$ cat src/rtl/uart_rx_ctrl.sv
// Receive-side controller for the 8-bit UART receiver: 16x oversample tick
// generation, ready/ready_clr servicing, byte FIFO and sticky overflow flag.
module uart_rx_ctrl #(
    parameter int DIV_WIDTH   = 16,
    parameter int DEFAULT_DIV = 27,
    parameter int FIFO_DEPTH  = 4
) (
    input  logic                               clk,
    input  logic                               reset_n,
    input  logic                               enable,
    input  logic [DIV_WIDTH-1:0]               cfg_div,
    input  logic                               cfg_load,
    input  logic                               rx_ready,
    input  logic [7:0]                         rx_data,
    output logic                               rx_en,
    output logic                               ready_clr,
    output logic                               m_valid,
    output logic [7:0]                         m_data,
    input  logic                               m_ready,
    output logic [$clog2(FIFO_DEPTH+1)-1:0]    fifo_count,
    output logic                               overflow,
    input  logic                               clr_overflow,
    output logic [1:0]                         dbg_state
);
    localparam int PW = $clog2(FIFO_DEPTH);
    localparam int CW = $clog2(FIFO_DEPTH + 1);
    localparam logic [CW-1:0] DEPTH_C = CW'(FIFO_DEPTH);

    typedef enum logic [1:0] {
        ST_IDLE = 2'd0,
        ST_ACK  = 2'd1,
        ST_WAIT = 2'd2
    } state_t;

    logic [DIV_WIDTH-1:0] div_q, div_d, cnt_q, cnt_d, div_eff;
    logic                 rx_en_q, rx_en_d;
    state_t               state_q, state_d;
    logic                 ready_clr_q, ready_clr_d;
    logic [PW-1:0]        wr_ptr_q, wr_ptr_d, rd_ptr_q, rd_ptr_d;
    logic [CW-1:0]        count_q, count_d;
    logic                 ovf_q, ovf_d;
    logic [7:0]           mem_q [FIFO_DEPTH];
    logic                 capture, push, pop, drop;

    // A divisor of zero would never wrap; treat it as one (tick every cycle).
    assign div_eff = (div_q == '0) ? DIV_WIDTH'(1) : div_q;

    always_comb begin
        div_d   = div_q;
        cnt_d   = cnt_q;
        rx_en_d = 1'b0;
        if (cfg_load) begin
            div_d = cfg_div;
            cnt_d = '0;
        end else if (enable) begin
            if (cnt_q == div_eff - DIV_WIDTH'(1)) begin
                cnt_d   = '0;
                rx_en_d = 1'b1;
            end else begin
                cnt_d = cnt_q + DIV_WIDTH'(1);
            end
        end else begin
            cnt_d = '0;
        end
    end

    // Downstream stream: a byte transfers on a rising edge where m_valid and
    // m_ready are both high; m_valid/m_data depend only on FIFO state.
    assign capture = (state_q == ST_IDLE) && rx_ready;
    assign pop     = m_valid && m_ready;
    assign push    = capture && ((count_q != DEPTH_C) || pop);
    assign drop    = capture && !push;

    always_comb begin
        state_d     = state_q;
        ready_clr_d = 1'b0;
        case (state_q)
            ST_IDLE: begin
                if (rx_ready) begin
                    state_d     = ST_ACK;
                    ready_clr_d = 1'b1;
                end
            end
            ST_ACK:  state_d = ST_WAIT;
            // Guard cycle so a rx_ready not yet cleared is not taken twice.
            ST_WAIT: state_d = ST_IDLE;
            default: state_d = ST_IDLE;
        endcase
    end

    always_comb begin
        wr_ptr_d = wr_ptr_q;
        rd_ptr_d = rd_ptr_q;
        count_d  = count_q;
        ovf_d    = ovf_q;
        if (push) wr_ptr_d = wr_ptr_q + PW'(1);
        if (pop)  rd_ptr_d = rd_ptr_q + PW'(1);
        if (push && !pop)      count_d = count_q + CW'(1);
        else if (pop && !push) count_d = count_q - CW'(1);
        if (clr_overflow) ovf_d = 1'b0;
        if (drop)         ovf_d = 1'b1;
    end

    always_ff @(posedge clk or negedge reset_n) begin
        if (!reset_n) begin
            div_q       <= DIV_WIDTH'(DEFAULT_DIV);
            cnt_q       <= '0;
            rx_en_q     <= 1'b0;
            state_q     <= ST_IDLE;
            ready_clr_q <= 1'b0;
            wr_ptr_q    <= '0;
            rd_ptr_q    <= '0;
            count_q     <= '0;
            ovf_q       <= 1'b0;
        end else begin
            div_q       <= div_d;
            cnt_q       <= cnt_d;
            rx_en_q     <= rx_en_d;
            state_q     <= state_d;
            ready_clr_q <= ready_clr_d;
            wr_ptr_q    <= wr_ptr_d;
            rd_ptr_q    <= rd_ptr_d;
            count_q     <= count_d;
            ovf_q       <= ovf_d;
        end
    end

    always_ff @(posedge clk) begin
        if (push) mem_q[wr_ptr_q] <= rx_data;
    end

    assign rx_en      = rx_en_q;
    assign ready_clr  = ready_clr_q;
    assign m_valid    = (count_q != '0);
    assign m_data     = mem_q[rd_ptr_q];
    assign fifo_count = count_q;
    assign overflow   = ovf_q;
    assign dbg_state  = state_q;
endmodule

$ cat config.mk
export PLATFORM = ihp-sg13g2
export DESIGN_NAME = uart_rx_ctrl
export DESIGN_NICKNAME = d
export VERILOG_FILES = /design/src/rtl/uart_rx_ctrl.sv
export SDC_FILE = /design/constraint.sdc
export NUM_CORES = 1
export LEC_CHECK = 0
export BUFFER_PORTS_ARGS = -buffer_cell sg13g2_buf_4
export CORE_ASPECT_RATIO = 0.75
export CORE_MARGIN = 24
export CORE_UTILIZATION = 55
export CTS_BUF_LIST = sg13g2_buf_4
export DETAILED_ROUTE_END_ITERATION = 12
export GPL_ROUTABILITY_DRIVEN = 1
export PLACE_DENSITY_LB_ADDON = 0.1
export SYNTH_ARGS = -nofsm -noshare
export SYNTH_HDL_FRONTEND = slang
export SYNTH_SLANG_ARGS = --single-unit
$ cat constraint.sdc
create_clock -name clk -period 3.85 [get_ports clk]
set_input_delay 0.385 -clock clk [delete_from_list [all_inputs] [get_ports clk]]
set_output_delay 0.385 -clock clk [all_outputs]
set_load 0.05 [all_outputs]
---- Word-level counts from Yosys, hierarchy flattened ----
Memory sizes are Yosys's and may differ from the RTL's.
Cells that the tools add are included.
cells by class
  add/sub/neg operators ................... 6
  reductions and logical operators ........ 14
  eq/ne operators ......................... 4
  muxes and demuxes ....................... 17
operator list
  cell                                                  number
  two-way mux 16 bit                                    4
  adder 16 x 1 -> 16 bit (second input constant)        1
  equality test 16 bit                                  1
  logical NOT 16 bit                                    1
  subtractor 16 x 1 -> 16 bit (second input constant)   1
  two-way mux 1 bit                                     9
  logical AND 1 bit                                     6
  two-way mux 3 bit                                     2
  adder 2 x 1 -> 2 bit (second input constant)          2
  case mux 2 bit (2 select lines)                       1
  nonzero test 2 bit                                    2
  adder 3 x 1 -> 3 bit (second input constant)          1
  inequality test 3 bit (second input constant)         1
  nonzero test 3 bit                                    1
  subtractor 3 x 1 -> 3 bit (second input constant)     1
  equality test 2 x 1 -> 1 bit (second input constant)  1
  logical NOT 1 bit                                     2
  logical NOT 2 bit                                     1
  two-way mux 2 bit                                     1
  inequality test 2 bit (second input constant)         1
  logical OR 1 bit                                      1
storage, ports and cells
  RAM bits ................................ 32
  input bits .............................. 31
  memories kept ........................... 1
  output and inout port bits .............. 17
  register bits after elaboration ......... 44
  logic and storage cells ................. 51
memories
  memory  depth  width  rd ports  clocked after Yosys merged registers in  wr ports  line  RTL
  mem_q   4      8      1         0                                        1         42    logic [7:0] mem_q [FIFO_DEPTH];

---- Logic depth before layout (Yosys ltp) ----
Gate-level depths: netlist of the first run.
  depth after elaboration ................. 8
  mapped depth ............................ 9
  mapped depth without buffers ............ 7

---- Least setup slack after synthesis of the first run ----
Ideal clock, no wire load.
  path kind ............................... register -> register
  start point ............................. register div_q[1]
  end point ............................... register cnt_q[10]
  path buffers ............................ 1
  data arrival time ....................... 1511 ps
  stages on the path, launching flop included .. 9
  data required time ...................... 3724 ps
  setup time .............................. 126 ps
  path slack .............................. 2213 ps
  clock period less this slack ............ 1637 ps
  cell sequence ........................... dfrbpq_1 > nand3b_1 > or3_1 > or3_1 > xnor2_1 > or4_1 > nor4_2 > buf_8 > nor3_1
on the way
  word-level cells in the longest chain between the ends .. 7
ends and longest elaborated chain
  item                           line  RTL
  start: declaration             35    logic [DIV_WIDTH-1:0] div_q, div_d, cnt_q, cnt_d, div_eff;
  start signal: assignment       106   div_q <= DIV_WIDTH'(DEFAULT_DIV);
  start signal: assignment       116   div_q <= div_d;
  logical NOT 16 bit             46    assign div_eff = (div_q == '0) ? DIV_WIDTH'(1) : div_q;
  two-way mux 16 bit *           46
  subtractor 16 x 1 -> 16 bit *  56    if (cnt_q == div_eff - DIV_WIDTH'(1)) begin
  equality test 16 bit *         56
  two-way mux 16 bit *           56
  two-way mux 16 bit *           55    end else if (enable) begin
  two-way mux 16 bit *           52    if (cfg_load) begin
  via cnt_d[10]                  35
  end signal: assignment         117   cnt_q <= cnt_d;
  end: declaration               35
Mark *: on every way through the listed nets, which the timed path passes. The rest lies on a longest branch.
A chain may end at the register's enable or synchronous reset.

---- Worst setup path in the final report of the first run ----
  start point ............................. register div_q[2]
  end point ............................... register cnt_q[13]
Same word-level chain as after synthesis.

==> reports/metrics.yaml, run 1 <==
drt-pass1-iter-count: 4
final_common_cell: "dfrbpq_1"
grt_antenna_before_repair: 0
dp_slack_ns: 1.89
cp_num_buf_inv: 1
grt_first_pass_wirelength_mm: 18.7
peakVddDrop_mv: 3.66
final_antenna_net_count: 0
setup_tns_ns: 0
yosysSeqAreaShare_pct: 52.8
fp.coreArea_sq_mm: 0.0123
grt_setup_unrepaired: "no"
synth_top_cells_by_area: "dfrbpq_1 53%, mux2_1 12%, xnor2_1 4.9%"
clock-root-buffer: "buf_4"
grt_pass1_vias: 3035
mostFrequentLayoutCells: "76 x dfrbpq_1, 64 x buf_4, 45 x mux2_1"
synth_ff_type: "dfrbpq_1"
clkLatencyLatePin_ns: 0.29
crit_family: "simple AND/OR/NAND/NOR gates"
cts_buffer_depth: 2
die_w_microns: 179
chipHeight_microns: 146
slowest_delay_ns: 0.34
port_buffers: 47
crit_slowest_cell: "nand3b_1"
drt_iter0_drc: 156
startpoint_type: "register"
swShare_pct: 24.7
cp.arrival_ns: 2.13
fin_crit_sh_pct: 51.4
grt_overflow_total: 0
p_int_mw: 1.89
ctsHtreeMaxLevel: 4
yosysWarningCount: 1
postCtsSetupBuffers: 0
fmax_mhz: 506
finalSetupViolCount: 0
area_growth_pct: 16.7
die_area_sq_mm: 0.0261
num_vias: 2716
tightest_slew_ns: 0.561
cts.sinks: 76
cts.repair.resized: 0
status: "finished, violations left"
crit_chain: "nand3b_1, nor4_1, a21oi_1, xnor2_1, a221oi_1, nor4_2, buf_1, nor3_1"
yosysTopAreaCellShare_pct: 52.8
cts_inserted_buffers: 17
fin_hold_ws_ns: 0.245
combPwrFrac_pct: 28.5
synthCells: 340
hold_violations: 0
violations: "max-fanout violations"
leakagePower_nw: 310
wl_mm: 11.4
grt_max_degree: 17
ys_types: 35
p_switching_uw: 618
drive_gt1_share_pct: 16.0
n_fill_cell: 573
io_pins: 48
drc: 0
grt_usage_pct: 6.24
slew_violations: 0
wire_per_inst_microns: 25.7
drv_fanout: 1
fin_crit_ns: 1.98
worstSetupEndpointType: "register"
dp_hpwl_mm: 8.87
place.gp.congestion: 0.484
yosys.area.top_type: "dfrbpq_1"
initial_utilization_pct: 57.1
slew_headroom_pct: 77.6
num_antenna_cells: 0
fin_skew_ns: 0.00623
cap_violations: 0
hold_class: "in2reg"
nWellTaps: 0
timing.final.ws_setup_ns: 1.87
cts_hold_buf: 0
seqPwrFrac_pct: 58.0
required_ns: 4.00
clk_pin_slew_ns: 0.04
viasPerCell: 6.12
nets: 473
crit_type: "reg2reg"
clockPowerShare_pct: 13.5
p_per_area_mw_per_mm2: 304
floorplan.rows: 25
cts_tree: "done"
synth_seq_cells: 76
syn_avg_cell_area_sq_um: 20.7
cp_max_fo: 8
syn_area_sq_mm: 0.00705
## state kept, by name, summed over array words and instances (netlist names)
signal      count
fifo_count      3
mem_q          32
div_q          16
rx_en           1
wr_ptr_q        2
dbg_state       2
cnt_q          16
ready_clr       1
rd_ptr_q        2
overflow        1
## final cells by class
cell class / instances / area (sq um) / share of cell area, %
clock buffers: 17 / 247 / 3.00
clock inverters: 4 / 21.8 / 0.265
inverters: 12 / 65.3 / 0.794
multi-input cells: 240 / 3140 / 38.2
flip-flops and latches: 76 / 3720 / 45.2
tie cells: 32 / 232 / 2.82
repair buffers: 63 / 798 / 9.70
## metal layers
| metal | track usage [%] | up-vias | wire length [microns] |
|---|---|---|---|
| Metal4 | 0 | 0 | 60 |
| Metal2 | 13.9 | 1228 | 5600 |
| Metal5 | 0 | - | 0 |
| Metal3 | 11.3 | 26 | 5770 |
| Metal1 | - | 1462 | - |
## Yosys cell counts, types with 2 or more instances
| cell type | instances |
|---|---|
| mux2_1 | 45 |
| xor2_1 | 13 |
| nand3_1 | 8 |
| nand4_1 | 8 |
| nor3_2 | 3 |
| nor2_1 | 14 |
| nand2b_1 | 4 |
| nand2_1 | 14 |
| or2_1 | 5 |
| buf_1 | 7 |
| or3_1 | 6 |
| inv_1 | 12 |
| o21ai_1 | 12 |
| xnor2_1 | 24 |
| and2_1 | 7 |
| nor4_1 | 5 |
| mux4_1 | 8 |
| and4_1 | 2 |
| dfrbpq_1 | 76 |
| a22oi_1 | 3 |
| nor2b_1 | 2 |
| nand3b_1 | 6 |
| a21oi_1 | 9 |
| or4_1 | 4 |
| a221oi_1 | 3 |
| or2_2 | 2 |
| nor3_1 | 30 |
## stage by stage
step | area, sq um | total power [mW] | cells | utilization [%]
after floorplan | 7280 | 1.95 | 371 | -
after global placement | 7960 | 2.18 | 423 | 64.5
after detailed placement | 7960 | 2.19 | 423 | 64.5
after CTS | 8230 | 2.52 | 444 | 66.7
after global routing | 8230 | 2.61 | 444 | 66.7
final | 8230 | 2.50 | 444 | 66.7
## worst register-to-register path, delay by kind of cell, from the launching register on
family / cells / stage delay [ns]
and+or+nand+nor: 4 / 0.86
AOI/OAI and AO/OA: 2 / 0.47
DFF: 1 / 0.22
buffers and inverters: 1 / 0.16
xor gates and xnor gates: 1 / 0.13
## worst paths after layout
path / from / endpoint / slack [ns] / cells after the start
hold / removal: cfg_div[1] / div_q[1] / 0.24 / 2
setup reg to reg: div_q[2] / cnt_q[13] / 1.87 / 8
max in group asynchronous: reset_n / div_q[0] / 2.73 / 4
hold reg to reg: dbg_state[1] / dbg_state[1] / 0.28 / 1
min in group asynchronous: reset_n / fifo_count[1] / 0.30 / 1
setup / recovery: div_q[2] / cnt_q[13] / 1.87 / 8
## cells by family after synthesis
family / after synthesis / share of synthesized area [%]
AOI/OAI and AO/OA: 28 / 3.96
DFF: 76 / 52.8
and+or+nand+nor: 121 / 16.8
xor gates and xnor gates: 37 / 7.62
muxes: 54 / 16.2
buffers and inverters: 23 / 2.52
other: 1 / 0.103
## power groups by stage
stage	clock (mW)	combinational, mW	sequential [mW]
floorplan	0	0.494	1.46
global placement	0	0.720	1.46
detailed placement	0	0.723	1.47
CTS	0.344	0.727	1.45
global route	0.374	0.766	1.47
finish	0.339	0.714	1.45
Power figures use the tool's default switching activity.
==> run 2: changes to the inputs <==
--- a/config.mk
+++ b/config.mk
@@ -8,7 +8,7 @@
 export BUFFER_PORTS_ARGS = -buffer_cell sg13g2_buf_4
 export CORE_ASPECT_RATIO = 0.75
 export CORE_MARGIN = 24
-export CORE_UTILIZATION = 55
+export CORE_UTILIZATION = 54
 export CTS_BUF_LIST = sg13g2_buf_4
 export DETAILED_ROUTE_END_ITERATION = 12
 export GPL_ROUTABILITY_DRIVEN = 1
==> constraint.sdc (replaced) <==
create_clock -name clk -period 1.6 [get_ports clk]
set_input_delay 0.16 -clock clk [delete_from_list [all_inputs] [get_ports clk]]
set_output_delay 0.16 -clock clk [all_outputs]
set_load 0.05 [all_outputs]
==> run 2 against run 1 <==
The run ends with max-fanout violations, negative setup slack unresolved. Global-route usage rose by 0.50 points. Flip-flop and latch count did not move. Combinational power rose by 150%. Clock skew rose by 0.0047 ns. Final area rose by 6.5%. Utilization rose by 3.8 points. Critical path type unchanged.
==> reports/metrics.yaml, run 2 (same netlist as run 1, synthesis figures left out) <==
drv_fanout: 1
final_antenna_net_count: 0
violations: "max-fanout violations, negative setup slack"
cts_inserted_buffers: 17
final_common_cell: "dfrbpq_1"
floorplan.rows: 25
largest_reg_flops: 32
nWellTaps: 0
hold_violations: 0
largest-register: "mem_q"
p_total_mw: 6.15
finalSetupViolCount: 16
grt_usage_pct: 6.74
timing.final.ws_setup_ns: -0.0895
fp.coreArea_sq_mm: 0.0124
wire_per_inst_microns: 24.6
die_area_sq_mm: 0.0264
clock-root-buffer: "buf_4"
grt_max_degree: 17
dpl_cell_area_sq_mm: 0.00823
final_cells: 501
dp_hpwl_mm: 9.57
io_pins: 48
port_buffers: 47
startpoint_type: "register"
n_fill_cell: 564
cap_violations: 0
drt-pass1-iter-count: 4
dp_cells: 458
fin_skew_ns: 0.0110
num_vias: 2895
grt_setup_unrepaired: "yes"
grt_pass1_vias: 3215
cts.sinks: 76
drt-metal2-wl_mm: 6.33
required_ns: 1.77
nets: 519
fin_hold_ws_ns: 0.0510
area_growth_pct: 24.4
drt_iter0_drc: 140
cp.arrival_ns: 1.86
chipHeight_microns: 147
place.gp.congestion: 0.495
final_util_pct: 70.6
clkLatencyLatePin_ns: 0.29
fmax_mhz: 592
num_antenna_cells: 0
drive_gt1_share_pct: 17.8
ctsHtreeMaxLevel: 4
status: "finished, violations left"
mostFrequentLayoutCells: "75 x dfrbpq_1, 66 x buf_4, 48 x buf_1"
top_regs: "mem_q: 32 flops, cnt_q: 16 flops, div_q: 16 flops"
fin_crit_sh_pct: 106
fin_crit_ns: 1.69
p_per_area_mw_per_mm2: 701
setup_tns_ns: -1.17
grt_overflow_total: 0
clk_pin_slew_ns: 0.05
wl_mm: 12.3
slew_headroom_pct: 77.6
hold_class: "in2reg"
initial_utilization_pct: 56.7
cts_buffer_depth: 2
fin_area_sq_mm: 0.00877
cp_max_fo: 8
grt_first_pass_wirelength_mm: 20.2
drc: 0
worstSetupEndpointType: "register"
leakagePower_nw: 282
viasPerCell: 5.78
grt_antenna_before_repair: 0
slew_violations: 0
tightest_slew_ns: 0.563
die_w_microns: 180
route.metal3.wl_mm: 5.90
metal4WireLength_microns: 75
crit_type: "reg2reg"
peakVddDrop_mv: 6.74
dp_slack_ns: -0.127
cts_tree: "done"
==> run 2: changes by cell type in the layout (fill, tap and decap cells not counted), moves of 4 or more <==
cell / previous run / this run
nor4_2: 1 / 5
nor4_1: 5 / 1
dlygate4sd3_1: 0 / 5
buf_1: 16 / 48
buf_2: 0 / 7
inv_1: 16 / 27
==> run 2: per-layer routing <==
layer	GRT usage, %	share of wire (%)	up-vias
Metal3	11.7	48	28
Metal5	0	0	-
Metal1	-	-	1569
Metal2	15.7	51	1298
Metal4	0	0.61	0
==> run 2: worst paths after layout <==
check                        startpoint           end  slack (ns)  depth (start not counted)
hold / removal              cfg_div[11]     div_q[11]        0.05                          2
setup / recovery               div_q[2]      cnt_q[9]       -0.09                         10
min in group asynchronous       reset_n      cnt_q[1]        0.06                          1
hold reg to reg            dbg_state[1]  dbg_state[1]        0.29                          1
setup reg to reg               div_q[2]      cnt_q[9]       -0.09                         10
max in group asynchronous       reset_n      cnt_q[8]        0.99                          3
==> run 2: critical path, stage by stage, from the launching register on <==
cell and delay, ns:
dfrbpq_1 0.18, nand3b_1 0.17, buf_1 0.11, buf_2 0.08, nor4_2 0.13, a21o_1 0.15, a221oi_1 0.09, or4_1 0.25
nor4_2 0.18, buf_2 0.18, nor3_1 0.06
==> run 2: where the power goes <==
group | internal [mW] | switching (mW)
registers | 3.27 | 0.228
logic | 0.906 | 0.876
clock network | 0.415 | 0.456
==> run 2: cell type report <==
class / instances / area [sq um] / area share, %
Inverter: 12 / 65.3 / 0.745
Timing Repair Buffer: 109 / 1200 / 13.7
Clock buffer: 17 / 247 / 2.81
Multi-Input combinational cell: 240 / 3210 / 36.6
Clock inverter: 15 / 81.6 / 0.931
Sequential cell: 76 / 3720 / 42.5
Tie cell: 32 / 232 / 2.65
==> run 2: timing repair <==
| action | CTS | global route |
|---|---|---|
| setup buffers | 4 | 2 |
| pin swaps | 10 | 7 |
| endpoints found under the hold margin | 1 | 4 |
| setup endpoints to repair | 16 | 17 |
| hold buffers | 1 | 4 |
| resized for setup | 6 | 4 |
==> run 3: changes to the inputs <==
==> constraint.sdc (replaced) <==
create_clock -name clk -period 1.6 [get_ports clk]
set_input_delay 0.16 -clock clk [delete_from_list [all_inputs] [get_ports clk]]
set_output_delay 0.16 -clock clk [all_outputs]
set_load 0.005 [all_outputs]
==> run 3 against run 2 <==
The flow still finishes with violations (max-fanout violations, negative setup slack). Flip-flop and latch count unchanged. Setup slack gained 0.0044 ns. Sequential share of layout area increased by 0.18 points. Register-to-register slack is essentially flat. Clock power is 0.8% higher. Final cell count decreased by 0.20%. Global-route usage about the same. Power down 6.8%. Critical path depth decreased by 1. Via count about the same. Non-clock buffer count is 1 lower. Critical path type unchanged. Largest power group unchanged.
==> reports/metrics.yaml, run 3 (same netlist as run 1, synthesis figures left out) <==
initial_utilization_pct: 56.7
slew_violations: 0
swShare_pct: 20.1
peakVddDrop_mv: 6.79
worstSetupEndpointType: "register"
viasPerCell: 5.79
floorplan.rows: 25
r2r_cells: 9
cts_tree: "done"
ctsHtreeMaxLevel: 4
timing.final.ws_setup_ns: -0.0851
crit_type: "reg2reg"
setup_tns_ns: -1.13
io_pins: 48
hold_class: "in2reg"
final_cells: 500
startpoint: "div_q[2]"
die_area_sq_mm: 0.0264
fp.coreArea_sq_mm: 0.0124
top_regs: "mem_q: 32 flops, cnt_q: 16 flops, div_q: 16 flops"
cts_inserted_buffers: 17
grt_usage_pct: 6.73
required_ns: 1.76
place.gp.congestion: 0.495
clk_pin_slew_ns: 0.04
fin_skew_ns: 0.0100
leakagePower_nw: 282
n_fill_cell: 587
metal4WireLength_microns: 170
tightest_slew_ns: 0.592
drt_iter0_drc: 190
dp_cells: 458
p_per_area_mw_per_mm2: 656
clockPowerShare_pct: 15.3
largest_reg_flops: 32
wire_per_inst_microns: 24.5
fin_crit_sh_pct: 105
combPwrFrac_pct: 23.9
mostFrequentLayoutCells: "75 x dfrbpq_1, 65 x buf_4, 45 x mux2_1, 45 x buf_1, 32 x tiehi"
grt_pass1_vias: 3267
port_buffers: 47
r2r-end: "cnt_q[7]"
p_int_mw: 4.58
die_w_microns: 180
drv_fanout: 1
cts.sinks: 76
nWellTaps: 0
grt_first_pass_wirelength_mm: 20.4
route.metal3.wl_mm: 6.08
drt-pass1-iter-count: 4
num_vias: 2896
cp_max_fo: 8
cap_violations: 0
drc: 0
grt_max_degree: 17
nets: 518
startpoint_type: "register"
num_antenna_cells: 0
violations: "max-fanout violations, negative setup slack"
status: "finished, violations left"
grt_setup_unrepaired: "yes"
seqPwrFrac_pct: 60.8
area_growth_pct: 23.9
finalSetupViolCount: 15
grt_antenna_before_repair: 0
hold_violations: 0
r2r_start: "div_q[2]"
final_common_cell: "dfrbpq_1"
cts_buffer_depth: 2
fin_hold_ws_ns: 0.0350
wl_mm: 12.3
chipHeight_microns: 147
clkLatencyLatePin_ns: 0.29
slew_headroom_pct: 76.4
largest-register: "mem_q"
cp.arrival_ns: 1.84
drive_gt1_share_pct: 18.0
dp_hpwl_mm: 9.50
clock-root-buffer: "buf_4"
fmax_mhz: 593
cp-endpoint: "cnt_q[7]"
fin_crit_ns: 1.69
drt-metal2-wl_mm: 6.01
grt_overflow_total: 0
final_antenna_net_count: 0
p_switching_mw: 1.15
timing.reg2reg.setup_slack_ns: -0.09
==> run 3: repair_timing <==
action,CTS,global route
setup endpoints to repair,16,17
cloned,0,0
pin swaps,7,9
gates resized for setup,5,5
hold buffers,1,3
setup buffers,4,4
endpoints found under the hold margin,1,3
==> run 3: metal layers <==
metal | track usage (%) | part of all wire, % | up-vias
Metal1 | - | - | 1567
Metal2 | 15.3 | 49 | 1295
Metal3 | 11.9 | 50 | 34
Metal4 | 0 | 1.4 | 0
Metal5 | 0 | 0 | -
==> run 3: worst max-delay path, stage by stage (launching register included) <==
cell and delay, ns:
dfrbpq_1 0.18, nand3b_1 0.17, buf_2 0.14, nor4_2 0.17
mux2_1 0.21, xnor2_1 0.12, o21ai_1 0.11, nor4_2 0.22
buf_2 0.18, nor3_1 0.05
==> run 3: worst min path at each step <==
| stage | cells past startpoint | startpoint | end | slack [ns] |
|---|---|---|---|---|
| after floorplan | 1 | cfg_div[4] | div_q[4] | 0.23 |
| final | 3 | rx_ready | dbg_state[0] | 0.03 |
| after global placement | 1 | dbg_state[1] | dbg_state[1] | 0.27 |
| after detailed placement | 1 | dbg_state[1] | dbg_state[1] | 0.28 |
| after global routing | 3 | rx_ready | dbg_state[0] | 0.004 |
| after CTS | 2 | cfg_div[1] | div_q[1] | 0.002 |
==> run 3: per-stage QoR <==
step / setup slack, ns / util [%] / area (sq um) / power [mW]
floorplan: 0.00142 / - / 7280 / 4.30
global placement: -0.0575 / 66.2 / 8230 / 4.86
detailed placement: -0.126 / 66.2 / 8230 / 4.89
CTS: -0.0327 / 69.6 / 8650 / 5.78
global route: -0.189 / 70.3 / 8730 / 6.01
finish: -0.0851 / 70.3 / 8730 / 5.73
==> run 3: power by group through the flow <==
stage               Combinational (mW)  Clock, mW  Sequential [mW]
floorplan                        0.842          0             3.46
global placement                  1.35          0             3.51
detailed placement                1.37          0             3.52
CTS                               1.39      0.902             3.49
global route                      1.50      0.978             3.53
finish                            1.37      0.878             3.48
==> run 3: area by class of cell <==
type | instances | area [sq um] | share of cell area [%]
Timing Repair Buffer | 108 | 1190 | 13.6
Tie cell | 32 | 232 | 2.66
Inverter | 12 | 65.3 | 0.748
Multi-Input combinational cell | 240 | 3190 | 36.6
Clock buffer | 17 | 247 | 2.83
Clock inverter | 15 | 81.6 | 0.935
Sequential cell | 76 | 3720 | 42.7
